==> src/rtl/spi_alu_node_if.sv <==
// SPI pin bundle for the ALU node: the master drives SCLK/MOSI/SS and the node returns MISO.
interface spi_alu_node_if;
  logic SCLK;
  logic MOSI;
  logic SS;
  logic MISO;

  modport master (output SCLK, output MOSI, output SS, input MISO);
  modport slave  (input SCLK, input MOSI, input SS, output MISO);
endinterface

==> src/rtl/spi_alu_node.sv <==
// SPI mode-0 controlled ALU node: one frame carries A, B and the opcode, the node answers with
// the previous result and flags, and a PWM LED shows the committed result as a duty cycle.
module spi_alu_node #(
  parameter int W           = 4,
  parameter int SYNC_STAGES = 2
) (
  input  logic           clk,
  input  logic           rst,
  spi_alu_node_if.slave  spi,
  output logic [W-1:0]   result,
  output logic           N,
  output logic           Z,
  output logic           C,
  output logic           V,
  output logic           frame_valid,
  output logic           frame_err,
  output logic           led
);

  localparam int F  = 2*W + 2;
  localparam int CW = $clog2(F + 2);
  localparam int SW = $clog2(SYNC_STAGES + 1) + 1;

  localparam logic [1:0] WAIT_IDLE = 2'd0;
  localparam logic [1:0] IDLE      = 2'd1;
  localparam logic [1:0] RECV      = 2'd2;
  localparam logic [1:0] COMMIT    = 2'd3;

  logic [SYNC_STAGES-1:0] sclk_sync_q, sclk_sync_d;
  logic [SYNC_STAGES-1:0] mosi_sync_q, mosi_sync_d;
  logic [SYNC_STAGES-1:0] ss_sync_q, ss_sync_d;
  logic                   sclk_prev_q, sclk_prev_d;
  logic                   ss_prev_q, ss_prev_d;

  logic [1:0]    state_q, state_d;
  logic [SW-1:0] settle_q, settle_d;
  logic [CW-1:0] bit_cnt_q, bit_cnt_d;
  logic [F-1:0]  rx_q, rx_d;
  logic [F-1:0]  tx_q, tx_d;
  logic          miso_q, miso_d;

  logic [W-1:0]  result_q, result_d;
  logic          n_q, n_d, z_q, z_d, c_q, c_d, v_q, v_d;
  logic          frame_valid_q, frame_valid_d;
  logic          frame_err_q, frame_err_d;
  logic [W-1:0]  pwm_cnt_q, pwm_cnt_d;
  logic          led_q, led_d;

  logic          sclk_s, mosi_s, ss_s;
  logic          sclk_rise, sclk_fall, ss_fall, ss_rise;
  logic [F-1:0]  tx_load;

  logic [W-1:0]  op_a, op_b;
  logic [1:0]    op_sel;
  logic [W:0]    sum, diff;
  logic [W-1:0]  alu_r;
  logic          alu_c, alu_v;

  always_comb begin
    sclk_sync_d = (sclk_sync_q << 1) | SYNC_STAGES'(spi.SCLK);
    mosi_sync_d = (mosi_sync_q << 1) | SYNC_STAGES'(spi.MOSI);
    ss_sync_d   = (ss_sync_q << 1)   | SYNC_STAGES'(spi.SS);
    sclk_s      = sclk_sync_q[SYNC_STAGES-1];
    mosi_s      = mosi_sync_q[SYNC_STAGES-1];
    ss_s        = ss_sync_q[SYNC_STAGES-1];
    sclk_prev_d = sclk_s;
    ss_prev_d   = ss_s;
    sclk_rise   = sclk_s & ~sclk_prev_q;
    sclk_fall   = ~sclk_s & sclk_prev_q;
    ss_fall     = ~ss_s & ss_prev_q;
    ss_rise     = ss_s & ~ss_prev_q;
  end

  // Reply word: previous result and flags, left-aligned in the frame, zero-padded.
  always_comb begin
    tx_load = F'({result_q, n_q, z_q, c_q, v_q}) << (F - W - 4);
  end

  always_comb begin
    op_a   = rx_q[F-1 -: W];
    op_b   = rx_q[W+1 -: W];
    op_sel = rx_q[1:0];
    sum    = {1'b0, op_a} + {1'b0, op_b};
    diff   = {1'b0, op_a} - {1'b0, op_b};
    alu_r  = '0;
    alu_c  = 1'b0;
    alu_v  = 1'b0;
    case (op_sel)
      2'b00: begin
        alu_r = sum[W-1:0];
        alu_c = sum[W];
        alu_v = (op_a[W-1] == op_b[W-1]) && (sum[W-1] != op_a[W-1]);
      end
      2'b01: begin
        alu_r = diff[W-1:0];
        alu_c = ~diff[W];
        alu_v = (op_a[W-1] != op_b[W-1]) && (diff[W-1] != op_a[W-1]);
      end
      2'b10:   alu_r = op_a & op_b;
      default: alu_r = op_a | op_b;
    endcase
  end

  always_comb begin
    state_d       = state_q;
    settle_d      = settle_q;
    bit_cnt_d     = bit_cnt_q;
    rx_d          = rx_q;
    tx_d          = tx_q;
    result_d      = result_q;
    n_d           = n_q;
    z_d           = z_q;
    c_d           = c_q;
    v_d           = v_q;
    frame_valid_d = 1'b0;
    frame_err_d   = frame_err_q;
    case (state_q)
      // The synchroniser resets to SS=1, so only trust SS high once real pin samples have arrived.
      WAIT_IDLE: begin
        if (ss_s) begin
          if (settle_q == SW'(SYNC_STAGES)) state_d = IDLE;
          else                               settle_d = settle_q + 1'b1;
        end else begin
          settle_d = '0;
        end
      end
      IDLE: begin
        if (ss_fall) begin
          state_d   = RECV;
          bit_cnt_d = '0;
          tx_d      = tx_load;
        end
      end
      RECV: begin
        if (ss_rise) begin
          state_d = COMMIT;
        end else begin
          if (sclk_rise) begin
            rx_d = {rx_q[F-2:0], mosi_s};
            if (bit_cnt_q != CW'(F + 1)) bit_cnt_d = bit_cnt_q + 1'b1;
          end
          if (sclk_fall) tx_d = tx_q << 1;
        end
      end
      default: begin
        state_d = IDLE;
        if (bit_cnt_q == CW'(F)) begin
          result_d      = alu_r;
          n_d           = alu_r[W-1];
          z_d           = (alu_r == '0);
          c_d           = alu_c;
          v_d           = alu_v;
          frame_valid_d = 1'b1;
          frame_err_d   = 1'b0;
        end else begin
          frame_err_d   = 1'b1;
        end
      end
    endcase
    miso_d = (state_d == RECV) ? tx_d[F-1] : 1'b0;
  end

  // Free-running PWM; a new result simply changes the compare threshold.
  always_comb begin
    pwm_cnt_d = pwm_cnt_q + 1'b1;
    led_d     = (pwm_cnt_q < result_q);
  end

  always_ff @(posedge clk) begin
    if (rst) begin
      sclk_sync_q   <= '0;
      mosi_sync_q   <= '0;
      ss_sync_q     <= '1;
      sclk_prev_q   <= 1'b0;
      ss_prev_q     <= 1'b1;
      state_q       <= WAIT_IDLE;
      settle_q      <= '0;
      bit_cnt_q     <= '0;
      rx_q          <= '0;
      tx_q          <= '0;
      miso_q        <= 1'b0;
      result_q      <= '0;
      n_q           <= 1'b0;
      z_q           <= 1'b0;
      c_q           <= 1'b0;
      v_q           <= 1'b0;
      frame_valid_q <= 1'b0;
      frame_err_q   <= 1'b0;
      pwm_cnt_q     <= '0;
      led_q         <= 1'b0;
    end else begin
      sclk_sync_q   <= sclk_sync_d;
      mosi_sync_q   <= mosi_sync_d;
      ss_sync_q     <= ss_sync_d;
      sclk_prev_q   <= sclk_prev_d;
      ss_prev_q     <= ss_prev_d;
      state_q       <= state_d;
      settle_q      <= settle_d;
      bit_cnt_q     <= bit_cnt_d;
      rx_q          <= rx_d;
      tx_q          <= tx_d;
      miso_q        <= miso_d;
      result_q      <= result_d;
      n_q           <= n_d;
      z_q           <= z_d;
      c_q           <= c_d;
      v_q           <= v_d;
      frame_valid_q <= frame_valid_d;
      frame_err_q   <= frame_err_d;
      pwm_cnt_q     <= pwm_cnt_d;
      led_q         <= led_d;
    end
  end

  assign spi.MISO    = miso_q;
  assign result      = result_q;
  assign N           = n_q;
  assign Z           = z_q;
  assign C           = c_q;
  assign V           = v_q;
  assign frame_valid = frame_valid_q;
  assign frame_err   = frame_err_q;
  assign led         = led_q;

endmodule

==> src/flat_wrapper.sv <==
// flat-port wrapper written by rule: the top's interface ports become plain ports
module spi_alu_node_flat 
#(
  parameter int W           = 4,
  parameter int SYNC_STAGES = 2
)
  (clk, rst, result, N, Z, C, V, frame_valid, frame_err, led, spi_SCLK, spi_MOSI, spi_SS, spi_MISO);
  spi_alu_node_if spi_i ();
  input  logic clk;
  input  logic rst;
  output logic [W-1:0] result;
  output logic N;
  output logic Z;
  output logic C;
  output logic V;
  output logic frame_valid;
  output logic frame_err;
  output logic led;
  input wire logic [$bits(spi_i.SCLK)-1:0] spi_SCLK;
  input wire logic [$bits(spi_i.MOSI)-1:0] spi_MOSI;
  input wire logic [$bits(spi_i.SS)-1:0] spi_SS;
  output wire logic [$bits(spi_i.MISO)-1:0] spi_MISO;
  assign spi_i.SCLK = spi_SCLK;
  assign spi_i.MOSI = spi_MOSI;
  assign spi_i.SS = spi_SS;
  assign spi_MISO = spi_i.MISO;
  spi_alu_node #(.W(W), .SYNC_STAGES(SYNC_STAGES)) u_core (.clk(clk), .rst(rst), .spi(spi_i), .result(result), .N(N), .Z(Z), .C(C), .V(V), .frame_valid(frame_valid), .frame_err(frame_err), .led(led));
endmodule
==> config.mk <==
export PLATFORM = asap7
export DESIGN_NAME = spi_alu_node_flat
export DESIGN_NICKNAME = d
export VERILOG_FILES = /design/src/rtl/spi_alu_node_if.sv /design/src/rtl/spi_alu_node.sv /design/src/flat_wrapper.sv
export SDC_FILE = /design/constraint.sdc
export NUM_CORES = 1
export LEC_CHECK = 0
export BUFFER_PORTS_ARGS = -buffer_cell BUFx4_ASAP7_75t_R
export CORE_ASPECT_RATIO = 1.4
export CORE_MARGIN = 1
export CORE_UTILIZATION = 30
export CORNER = BC
export CTS_CLUSTER_DIAMETER = 20
export DETAILED_ROUTE_END_ITERATION = 10
export PLACE_DENSITY_LB_ADDON = 0.08
export SLEW_MARGIN = 20
export SYNTH_ARGS = -nofsm -noshare
export SYNTH_HDL_FRONTEND = slang
export SYNTH_SLANG_ARGS = --single-unit
export TNS_END_PERCENT = 100
==> constraint.sdc <==
# times in ps, capacitances in fF
create_clock -name clk -period 310 [get_ports clk]
set_input_delay 31 -clock clk [delete_from_list [all_inputs] [get_ports clk]]
set_output_delay 31 -clock clk [all_outputs]
set_load 1 [all_outputs]
* Word-level counts from Yosys, hierarchy flattened *
Cells that the tools add are included.

storage, ports and cells
  register bits = 53
  latch bits = 0
  memory bits (writable) = 0
  ROM bits = 0
  output and inout bits = 12
  word-level logic and storage cells = 97
  memories kept = 0

cells by class
  add/subtract/negate cells = 5
  multipliers = 0
  div/mod/pow operators = 0
  magnitude comparators = 1
  equal/unequal tests = 18
  shift operators = 0
  mux-type cells = 21
  bitwise operators = 17
  reductions and logical operators = 14

operator list
  kind                                                                    count
  10-bit 2-to-1 mux                                                       3
  10-bit case mux with 2 select lines                                     1
  4-bit 2-to-1 mux                                                        4
  4-bit case mux with 3 select lines                                      1
  4-bit by 1-bit adder with 4-bit output (second input constant)          2
  2-bit 2-to-1 mux                                                        4
  2-bit by 1-bit != test with 1-bit output (second input constant)        4
  1-bit inverter                                                          8
  4-bit case mux with 2 select lines                                      1
  2-bit equality test (second input constant)                             3
  3-bit 2-to-1 mux                                                        2
  2-bit by 1-bit bitwise OR with 2-bit output                             3
  2-bit case mux with 3 select lines                                      1
  4-bit by 4-bit adder with 5-bit output                                  1
  5-bit AND reduction                                                     1
  4-bit by 4-bit subtractor with 5-bit output                             1
  1-bit AND                                                               4
  4-bit AND                                                               1
  2-bit by 1-bit equality test with 1-bit output (second input constant)  2
  4-bit equality test (second input constant)                             1
  2-bit logical NOT                                                       2
  4-bit logical NOT                                                       1
  4-bit < comparator                                                      1
  2-bit != test (second input constant)                                   2
  16 further kinds                                                        22

* Depth between registers and ports, before layout *
Gate-level depths: netlist (run 1).

  word-level depth = 7
  depth in mapped cells = 10
  gate-level depth less buffers = 9

* Worst setup path after synthesis (run 1) *
Ideal clock, no wire load.

  kind = reg2reg
  from = register u_core.rx_q[6]
  to = register u_core.z_q (netlist: u_core.Z)
  setup time = 15.4 ps
  data arrival time = 227.5 ps
  data required time = 294.6 ps
  path slack = 67.1 ps
  stages on the path, launching flop included = 10
  path through = DFFHQNx1 OR2x2 BUFx2 FAx1 INVx1 FAx1 AOI21x1 OA211x2 AND4x1 AO32x1

between the ends
  longest elaborated chain between the ends = 3

ends and longest elaborated chain
  what                                                                       line                 RTL
  start: declaration                                                         spi_alu_node.sv:38   logic [F-1:0] rx_q, rx_d;
  start signal: assignment                                                   spi_alu_node.sv:200  rx_q <= rx_d;
  4-bit by 4-bit subtractor with 5-bit output, or another cell as far along  spi_alu_node.sv:84   diff = {1'b0, op_a} - {1'b0, op_b};
  4-bit case mux with 3 select lines (*)                                     spi_alu_node.sv:88   case (op_sel)
  4-bit logical NOT (*)                                                      spi_alu_node.sv:150  z_d = (alu_r == '0);
  end signal: assignment                                                     spi_alu_node.sv:205  z_q <= z_d;
  end: declaration                                                           spi_alu_node.sv:43   logic n_q, n_d, z_q, z_d, c_q, c_d, v_q, v_d;

Mark *: on every way between the ends. The rest lies on a longest branch, timed or not.
A chain may end at the register's enable or synchronous reset.

* Worst setup path in the final report (run 1) *
Same ends and word-level chain as after synthesis.

==> results of run 1 <==
## cell families after synthesis
group / Yosys count / synth area share [%]
AO/OA/AOI/OAI: 72 / 22.5
XOR/XNOR: 5 / 2.20
adder cells (fa/ha/maj): 10 / 4.21
buffers and inverters: 54 / 9.13
flip-flops: 50 / 40.1
AND/OR/NAND/NOR: 88 / 21.9
## registers in the layout, indices dropped and copies added, names as in the netlist
| signal | flops |
|---|---|
| u_core.Z | 1 |
| u_core.frame_valid | 1 |
| u_core.spi.MISO | 1 |
| u_core.pwm_cnt_q | 4 |
| u_core.result | 3 |
| u_core.sclk_sync_q | 2 |
| u_core.frame_err | 1 |
| u_core.V | 1 |
| u_core.rx_q | 10 |
| u_core.sclk_prev_q | 1 |
| u_core.settle_q | 3 |
| u_core.tx_q | 8 |
| u_core.C | 1 |
| u_core.ss_sync_q | 2 |
| u_core.mosi_sync_q | 2 |
| u_core.bit_cnt_q | 4 |
| u_core.ss_prev_q | 1 |
| u_core.led | 1 |
| u_core.state_q | 2 |
| u_core.N | 1 |
## cell usage after synthesis, types with 3 or more instances
cell and count:
AND3x1 12, NAND2x1 20, OR2x2 4, BUFx6f 3, NOR2x1 17, OA21x2 13, INVx4 3, OA211x2 19
MAJx2 7, OR3x1 8, OA22x2 7, DFFHQNx1 50, BUFx2 12, FAx1 3, AOI21x1 7, AND2x2 15
OR4x1 3, INVx1 33, XNOR2x2 4, AO21x1 18, AND4x1 4
## power breakdown
part,internal (W),switching (W),total [W]
combinational,0.0000201,0.0000193,0.0000394
clock,0.0000622,0.0000802,0.000142
sequential,0.000251,0.00000982,0.000261
## metal layers
layer,vias to the layer above,GRT usage [%]
M6,0,0
M2,1299,10.1
M3,65,10.4
M5,0,1.61
M4,17,1.43
M7,-,0
M1,956,-
## final cells by class
type	count	area, µm²	area share (%)
Inverter	37	1.78	4.40
Timing Repair Buffer	20	1.95	4.84
Sequential cell	50	14.6	36.1
Multi-Input combinational cell	175	18.5	45.8
Clock buffer	8	0.860	2.13
Tap cell	94	2.74	6.78
## stage by stage
step	cells	instance area (µm²)
floorplan	279	36.4
global placement	374	39.4
detailed placement	374	39.4
CTS	382	40.3
global route	384	40.4
finish	384	40.4
## worst paths after layout
path	startpoint	endpoint	slack, ps	cells past startpoint
worst max-delay path	u_core.rx_q[6]$_SDFFE_PP0P_	u_core.Z$_SDFFE_PP0P_	71	8
worst min-delay path	spi_SS	u_core.ss_sync_q[0]$_SDFF_PP1_	5	2
worst max register to register	u_core.rx_q[6]$_SDFFE_PP0P_	u_core.Z$_SDFFE_PP0P_	71	8
worst min register to register	u_core.ss_sync_q[0]$_SDFF_PP1_	u_core.ss_sync_q[1]$_SDFF_PP1_	31	1
## placed cells by master, fill, tap and decap left out, types with 4 or more instances in the layout
cell type and instances:
AND2x2 15, AND3x1 12, AND4x1 4, AO21x1 18, AOI21x1 7, BUFx4 21, DFFHQNx1 50, INVx1 33
MAJx2 7, NAND2x1 20, NOR2x1 17, OA211x2 19, OA21x2 13, OA22x2 7, OR2x2 4, OR3x1 8
XNOR2x2 4
==> run summary, run 1 <==
#FFs+latches synth -> 50
first-pass detailed-route iteration total -> 2
Die W -> 11.3 µm
GP Congestion -> 0.501
# nets final -> 297
Detail Placement HPWL -> 463 µm
DR DRC count -> 0
sequential fraction of the synthesis area -> 40.1%
fmax -> 4.18 GHz
vias in the first global route -> 2207
critical path cell sequence -> OR2x2 -> FAx1 -> INVx1 -> FAx1 -> AOI21x1 -> OA211x2 -> AND4x1 -> AO32x1
clock latency on the worst-skew pair -> 44 ps
peak supply drop -> 2.77 mV
total track usage -> 4.88%
final WL -> 644 µm
CTS tree -> done
top_reg_cell synth -> DFFHQNx1
largest net degree at the start of global routing -> 30
M3 wire len -> 343 µm
synth unique cells -> 35
Root Driver -> BUFx4
Cells after Synth -> 279
Clock transition at path regs -> 22 ps
DR WL/cell -> 1.68 µm
Worst setup EP type -> register
Core ar. -> 117 µm²
Top cell by count, worst path -> FAx1
Worst EP required -> 348 ps
M4 Wirelength -> 24 µm
Post-Syn Area -> 36.4 µm²
M2 wire length -> 260 µm
total power -> 0.000443 W
Iter 0 DRT Violations -> 73
row cnt -> 47
cell taking the most area after synthesis -> DFFHQNx1
syn nets -> 287
end-of-flow core utilization -> 34.5%
Layout area overhead -> 11.0%
worst min-delay path category -> input pin to register
number of post-CTS setup repair buffers -> 0
total congestion overflow after global routing -> 0
total vias in the final route -> 2337
final setup fails -> 0
antenna diode count -> 0
Die Y -> 15.0 µm
RSZ-0062 raised after global routing -> false
crit-path max cell delay -> 53 ps
share of post-route cells with drive strength above 1 -> 36.2%
Crit-path slowest cell -> FAx1
max-cap violations -> 0
die area -> 170 µm²
CTS Hold Bufs -> 0
Ys Warns -> 1
fillers -> 579
TNS Setup -> 0 ps
final number of hold-violating endpoints -> 0
syn_area_per_cell -> 0.130 µm²
outcome -> finished clean
post-route clock skew -> 3.15 ps
CTS Sinks -> 50
Max-slew headroom -> 57.1%
Worst Max-Slew Pin Slew -> 137 ps
critical path class -> register to register
Worst setup SP type -> register
post_cts resized -> 0
P per Cell Area -> 11000 nW/µm²
Hold Slack -> 4.57 ps
Worst Path Max Fanout -> 5
area share of the largest cell type after synthesis -> 40.1%
leak pwr -> 26.2 nW
clock buffer depth -> 2
port bufs -> 16
Final period util -> 77.1%
Routed Antenna Nets -> 0
Slew Limit Fails -> 0
uppermost layer routed -> M5
pre-CTS setup slack -> 67.5 ps
Worst Slack Setup Final -> 71.0 ps
worst path arrival time -> 277 ps
total CTS buffers -> 5
Post-synth ARST share -> 0%
vias per cell -> 6.09
number of placed I/O pins -> 17
first-pass GRT wire length -> 1.06 mm
post-route minimum period -> 239 ps
ranking of synthesized cells by area -> DFFHQNx1, OA211x2, NAND2x1
htree depth -> 2
crit-path leading delay family -> adder cells
worst path bufs/invs -> 1
initial core utilization -> 31.1%
(Power assumes the default switching activity.)
==> inputs of run 2 (changes only) <==
clock period = 210 ps   (was 310 ps; I/O delays follow)
==> run 2 against run 1 <==
Net effect:
- the flow now finishes with violations (setup timing)
- fmax rose by 7.1%
- worst hold slack got worse by 4.0 ps
- total power up 42%
==> run summary, run 2 (same netlist as run 1, synthesis figures left out) <==
crit path from -> u_core.rx_q[2]$_SDFFE_PP0P_ (was u_core.rx_q[6]$_SDFFE_PP0P_)
RR Startpoint -> u_core.rx_q[2]$_SDFFE_PP0P_ (was u_core.rx_q[6]$_SDFFE_PP0P_)
FF-to-FF End -> u_core.Z$_SDFFE_PP0P_ (unchanged)
RSZ-0062 raised after global routing -> true (was false)
Worst Max-Slew Pin Slew -> 64.9 ps (was 137 ps)
Worst Hold End -> u_core.settle_q[2]$_SDFFE_PP0P_ (was u_core.ss_sync_q[0]$_SDFF_PP1_)
R2R cell count -> 8 (unchanged)
final number of hold-violating endpoints -> 0 (unchanged)
port bufs -> 16 (unchanged)
Detail Placement HPWL -> 487 µm (was 463 µm)
initial core utilization -> 31.1% (unchanged)
total congestion overflow after global routing -> 0 (unchanged)
total CTS buffers -> 5 (unchanged)
total track usage -> 5.01% (was 4.88%)
Worst Path Max Fanout -> 4 (was 5)
dpl cell area -> 40.9 µm² (was 39.4 µm²)
# nets final -> 317 (was 297)
Worst setup SP type -> register (unchanged)
number of placed I/O pins -> 17 (unchanged)
commonest non-fill, non-tap cell in the layout -> DFFHQNx1 (unchanged)
Core ar. -> 117 µm² (unchanged)
total vias in the final route -> 2372 (was 2337)
post-route minimum period -> 223 ps (was 239 ps)
die area -> 170 µm² (unchanged)
critical path class -> register to register (unchanged)
first-pass GRT wire length -> 1.09 mm (was 1.06 mm)
GP Congestion -> 0.509 (was 0.501)
Die W -> 11.3 µm (unchanged)
fmax -> 4.48 GHz (was 4.18 GHz)
Layout area overhead -> 15.2% (was 11.0%)
Clock transition at path regs -> 20 ps (was 22 ps)
Worst Slack Setup Final -> -13.3 ps (was 71.0 ps)
failing checks -> setup timing
Worst setup EP type -> register (unchanged)
clock latency on the worst-skew pair -> 43 ps (was 44 ps)
leak pwr -> 28.8 nW (was 26.2 nW)
Max-slew headroom -> 79.7% (was 57.1%)
row cnt -> 47 (unchanged)
Slew Limit Fails -> 0 (unchanged)
fillers -> 603 (was 579)
Post-Layout Inst Area -> 41.9 µm² (was 40.4 µm²)
CTS tree -> done (unchanged)
Worst EP required -> 247 ps (was 348 ps)
Root Driver -> BUFx4 (unchanged)
P per Cell Area -> 15000 nW/µm² (was 11000 nW/µm²)
worst min-delay path category -> input pin to register (unchanged)
Biggest register -> u_core.rx_q (unchanged)
Iter 0 DRT Violations -> 38 (was 73)
vias in the first global route -> 2333 (was 2207)
Die Y -> 15.0 µm (unchanged)
largest net degree at the start of global routing -> 32 (was 30)
Largest register FFs -> 10 (unchanged)
DR DRC count -> 0 (unchanged)
top flop regs -> u_core.rx_q x10, u_core.tx_q x8 (unchanged)
most frequent cells in the layout -> DFFHQNx1, INVx1, BUFx4, BUFx3, NAND2x1 (was DFFHQNx1, INVx1, BUFx4, NAND2x1, OA211x2)
DR WL/cell -> 1.65 µm (was 1.68 µm)
peak supply drop -> 3.28 mV (was 2.77 mV)
CTS Sinks -> 50 (unchanged)
final WL -> 664 µm (was 644 µm)
vias per cell -> 5.89 (was 6.09)
post-route clock skew -> 2.70 ps (was 3.15 ps)
Final period util -> 106% (was 77.1%)
reg-to-reg slack, setup -> -13 ps (was 71 ps)
Routed Antenna Nets -> 0 (unchanged)
worst path arrival time -> 261 ps (was 277 ps)
Hold Path Origin -> rst (was spi_SS)
final setup fails -> 3 (was 0)
outcome -> finished with violations (was finished clean)
share of post-route cells with drive strength above 1 -> 40.1% (was 36.2%)
clock buffer depth -> 2 (unchanged)
first-pass detailed-route iteration total -> 3 (was 2)
htree depth -> 2 (unchanged)
antenna diode count -> 0 (unchanged)
max-cap violations -> 0 (unchanged)
pre-CTS setup slack -> -17.4 ps (was 67.5 ps)
WHS Path Cells -> 2 (unchanged)
==> run 2: cell types whose count changed in the layout (fill, tap and decap cells not counted) <==
cell,delta
BUFx2,+3
BUFx4f,-3
BUFx3,+19
==> run 2: critical path, stage by stage (launching register included) <==
cell      delay, ps
DFFHQNx1         45
OR2x2            24
FAx1             16
INVx1            14
FAx1             46
AOI21x1          11
OA211x2          23
AND4x1           20
AO32x1           18
==> run 2: power breakdown <==
group / internal, W / switching (W)
Sequential: 0.000371 / 0.0000118
Clock: 0.0000699 / 0.000113
Combinational: 0.0000322 / 0.0000320
Total: 0.000473 / 0.000157
==> run 2: metrics by stage <==
stage	util, %	total power (W)	setup TNS [ps]	hold WS, ps	instances
after floorplan	-	0.000454	-55.3	23.2	279
after global placement	34.9	0.000461	-27.8	31.2	391
after detailed placement	34.9	0.000461	-38.4	31.7	391
after CTS	35.7	0.000637	-31.2	0.481	402
after global routing	35.8	0.000648	-53.9	1.66	403
final	35.8	0.000630	-20.5	0.606	403
==> run 2: how the worst max path moves through the flow <==
| stage | endpoint | slack [ps] | cells after the start |
|---|---|---|---|
| floorplan | u_core.Z$_SDFFE_PP0P_ | -27 | 9 |
| global placement | u_core.Z$_SDFFE_PP0P_ | -12 | 8 |
| detailed placement | u_core.Z$_SDFFE_PP0P_ | -17 | 8 |
| CTS | u_core.Z$_SDFFE_PP0P_ | -14 | 8 |
| global route | u_core.Z$_SDFFE_PP0P_ | -21 | 8 |
| finish | u_core.Z$_SDFFE_PP0P_ | -13 | 8 |
==> run 2: layer usage <==
layer	up-vias	global-route usage, %	routed length, µm
M7	-	0	0
M6	0	0	0
M5	0	1.61	18
M4	17	1.30	21
M3	49	11.1	352
M2	1311	10.2	271
M1	995	-	-
==> run 2: repair_timing <==
item,CTS,global route
pin swaps,6,3
setup buffers,1,1
hold buffers,3,0
resized for setup,0,0
endpoints found under the hold margin,3,0
setup endpoints to repair,4,5
==> run 2: cell type report <==
class	instances	area (µm²)	share of cell area [%]
inverter	37	1.78	4.24
clock buffer	7	0.656	1.56
sequential	50	14.6	34.8
multi-input combinational	175	18.5	44.1
tap	94	2.74	6.54
timing repair buffer	40	3.69	8.80
==> inputs of run 3 (changes only) <==
CTS_BUF_LIST = BUFx4_ASAP7_75t_R   (was default)
==> run 3 against run 2 <==
Net effect:
- core utilization about the same
- flip-flop and latch count unchanged
- first-iteration DRC count decreased by 13%
- fmax increased by 0.21%
- via count increased by 0.51%
- global-route usage about the same
- the flow still finishes with violations (setup timing)
- cell area increased by 0.14%
==> run summary, run 3 (same netlist as run 1, synthesis figures left out) <==
Worst setup SP type -> register (unchanged)
fillers -> 603 (unchanged)
first-pass GRT wire length -> 1.09 mm (unchanged)
commonest non-fill, non-tap cell in the layout -> DFFHQNx1 (unchanged)
Storage cell area -> 14.6 µm² (unchanged)
Slew Limit Fails -> 0 (unchanged)
DR WL/cell -> 1.65 µm (about the same)
final number of hold-violating endpoints -> 0 (unchanged)
Stages on worst setup path -> 8 (unchanged)
clock buffer depth -> 2 (unchanged)
worst path arrival time -> 260 ps (was 261 ps)
row cnt -> 47 (unchanged)
Worst Slack Setup Final -> -12.8 ps (was -13.3 ps)
post-route minimum period -> 223 ps (about the same)
peak supply drop -> 3.74 mV (was 3.28 mV)
largest net degree at the start of global routing -> 32 (unchanged)
final setup fails -> 3 (unchanged)
GP Congestion -> 0.509 (unchanged)
Worst Max-Slew Pin Slew -> 64.9 ps (about the same)
Worst Path Max Fanout -> 4 (unchanged)
RSZ-0062 raised after global routing -> true (unchanged)
Critical Path End -> u_core.Z$_SDFFE_PP0P_ (unchanged)
top flop regs -> u_core.rx_q x10, u_core.tx_q x8 (unchanged)
Die W -> 11.3 µm (unchanged)
Layout area overhead -> 15.4% (was 15.2%)
critical path cell sequence -> OR2x2 -> FAx1 -> INVx1 -> FAx1 -> AOI21x1 -> OA211x2 -> AND4x1 -> AO32x1 (unchanged)
crit-path max cell delay -> 46 ps (about the same)
Top cell by count, worst path -> FAx1 (unchanged)
CTS tree -> done (unchanged)
die area -> 170 µm² (unchanged)
worst path bufs/invs -> 1 (unchanged)
fmax -> 4.49 GHz (was 4.48 GHz)
FF-to-FF End -> u_core.Z$_SDFFE_PP0P_ (unchanged)
worst min-delay path category -> input pin to register (unchanged)
Worst EP required -> 248 ps (was 247 ps)
final WL -> 665 µm (was 664 µm)
P per Cell Area -> 15300 nW/µm² (was 15000 nW/µm²)
DR DRC count -> 0 (unchanged)
number of placed I/O pins -> 17 (unchanged)
RR Startpoint -> u_core.rx_q[2]$_SDFFE_PP0P_ (unchanged)
Iter 0 DRT Violations -> 33 (was 38)
crit-path leading delay family -> adder cells (unchanged)
footprint of the multi-input gates -> 18.5 µm² (unchanged)
critical path class -> register to register (unchanged)
most frequent cells in the layout -> DFFHQNx1, INVx1, BUFx4, BUFx3, NAND2x1 (unchanged)
Detail Placement HPWL -> 487 µm (unchanged)
Clock transition at path regs -> 21 ps (was 20 ps)
Largest register FFs -> 10 (unchanged)
total vias in the final route -> 2384 (was 2372)
# nets final -> 317 (unchanged)
leak pwr -> 28.8 nW (about the same)
Routed Antenna Nets -> 0 (unchanged)
CTS Sinks -> 50 (unchanged)
end-of-flow core utilization -> 35.8% (about the same)
total track usage -> 5.02% (was 5.01%)
outcome -> finished with violations (unchanged)
share of post-route cells with drive strength above 1 -> 40.1% (unchanged)
max-cap violations -> 0 (unchanged)
vias in the first global route -> 2328 (was 2333)
Die Y -> 15.0 µm (unchanged)
failing checks -> setup timing (unchanged)
htree depth -> 2 (unchanged)
Biggest register -> u_core.rx_q (unchanged)
vias per cell -> 5.92 (was 5.89)
Core ar. -> 117 µm² (unchanged)
total congestion overflow after global routing -> 0 (unchanged)
Crit-path slowest cell -> FAx1 (unchanged)
Root Driver -> BUFx4 (unchanged)
clock latency on the worst-skew pair -> 43 ps (about the same)
total CTS buffers -> 5 (unchanged)
Final period util -> 106% (about the same)
port bufs -> 16 (unchanged)
initial core utilization -> 31.1% (unchanged)
Max-slew headroom -> 79.7% (about the same)
total power -> 0.000641 W (was 0.000630 W)
first-pass detailed-route iteration total -> 3 (unchanged)
crit path from -> u_core.rx_q[2]$_SDFFE_PP0P_ (unchanged)
reg-to-reg slack, setup -> -13 ps (about the same)
R2R cell count -> 8 (unchanged)
Worst setup EP type -> register (unchanged)
antenna diode count -> 0 (unchanged)
post-route clock skew -> 2.74 ps (was 2.70 ps)
[run 3: what timing repair did]
| action | 4_1_cts | 5_1_grt |
|---|---|---|
| pin swaps | 6 | 3 |
| cloned | 0 | 0 |
| hold buffers | 3 | 0 |
| setup buffers | 1 | 1 |
| hold endpoints to repair | 3 | 0 |
| endpoints found under the setup margin | 4 | 5 |
| gates resized for setup | 0 | 0 |
[run 3: layer usage]
metal,wire length [µm],vias to the layer above,track usage [%]
M2,273,1321,10.3
M6,0,0,0
M4,22,17,1.30
M1,-,995,-
M5,18,0,1.61
M7,0,-,0
M3,350,51,11.0
[run 3: worst min path at each step]
stage / startpoint / endpoint / slack, ps / depth (start not counted)
global route: rst / u_core.settle_q[2]$_SDFFE_PP0P_ / 2 / 2
global placement: u_core.ss_sync_q[0]$_SDFF_PP1_ / u_core.ss_sync_q[1]$_SDFF_PP1_ / 31 / 1
finish: rst / u_core.settle_q[2]$_SDFFE_PP0P_ / 0.7 / 2
detailed placement: u_core.ss_sync_q[0]$_SDFF_PP1_ / u_core.ss_sync_q[1]$_SDFF_PP1_ / 32 / 1
floorplan: spi_MOSI / u_core.mosi_sync_q[0]$_SDFF_PP0_ / 23 / 1
CTS: rst / u_core.settle_q[2]$_SDFFE_PP0P_ / 0.5 / 2
[run 3: report_power, final]
part / switching (W) / leakage [nW] / total [W] / internal, W
Combinational: 0.0000320 / 20.2 / 0.0000642 / 0.0000322
Clock: 0.000114 / 0.533 / 0.000194 / 0.0000801
Sequential: 0.0000118 / 8.11 / 0.000383 / 0.000371
Total: 0.000157 / 28.8 / 0.000641 / 0.000483
[run 3: metrics by stage]
stage               setup TNS, ps  instances  setup slack, ps  hold WS, ps  instance area [µm²]
floorplan                   -55.3        279            -26.9         23.2                 36.5
global placement            -27.8        391            -12.4         31.2                 40.9
detailed placement          -38.4        391            -17.4         31.7                 40.9
CTS                         -30.8        402            -14.0        0.482                 41.9
global route                -51.9        403            -20.9         1.62                 42.0
finish                      -19.8        403            -12.8        0.665                 42.0
[run 3: final cells by class]
cell class,count,area share [%]
flip-flops and latches,50,34.7
clock buffers,7,1.70
inverters,37,4.24
multi-input cells,175,44.0
repair buffers,40,8.78
well taps,94,6.53
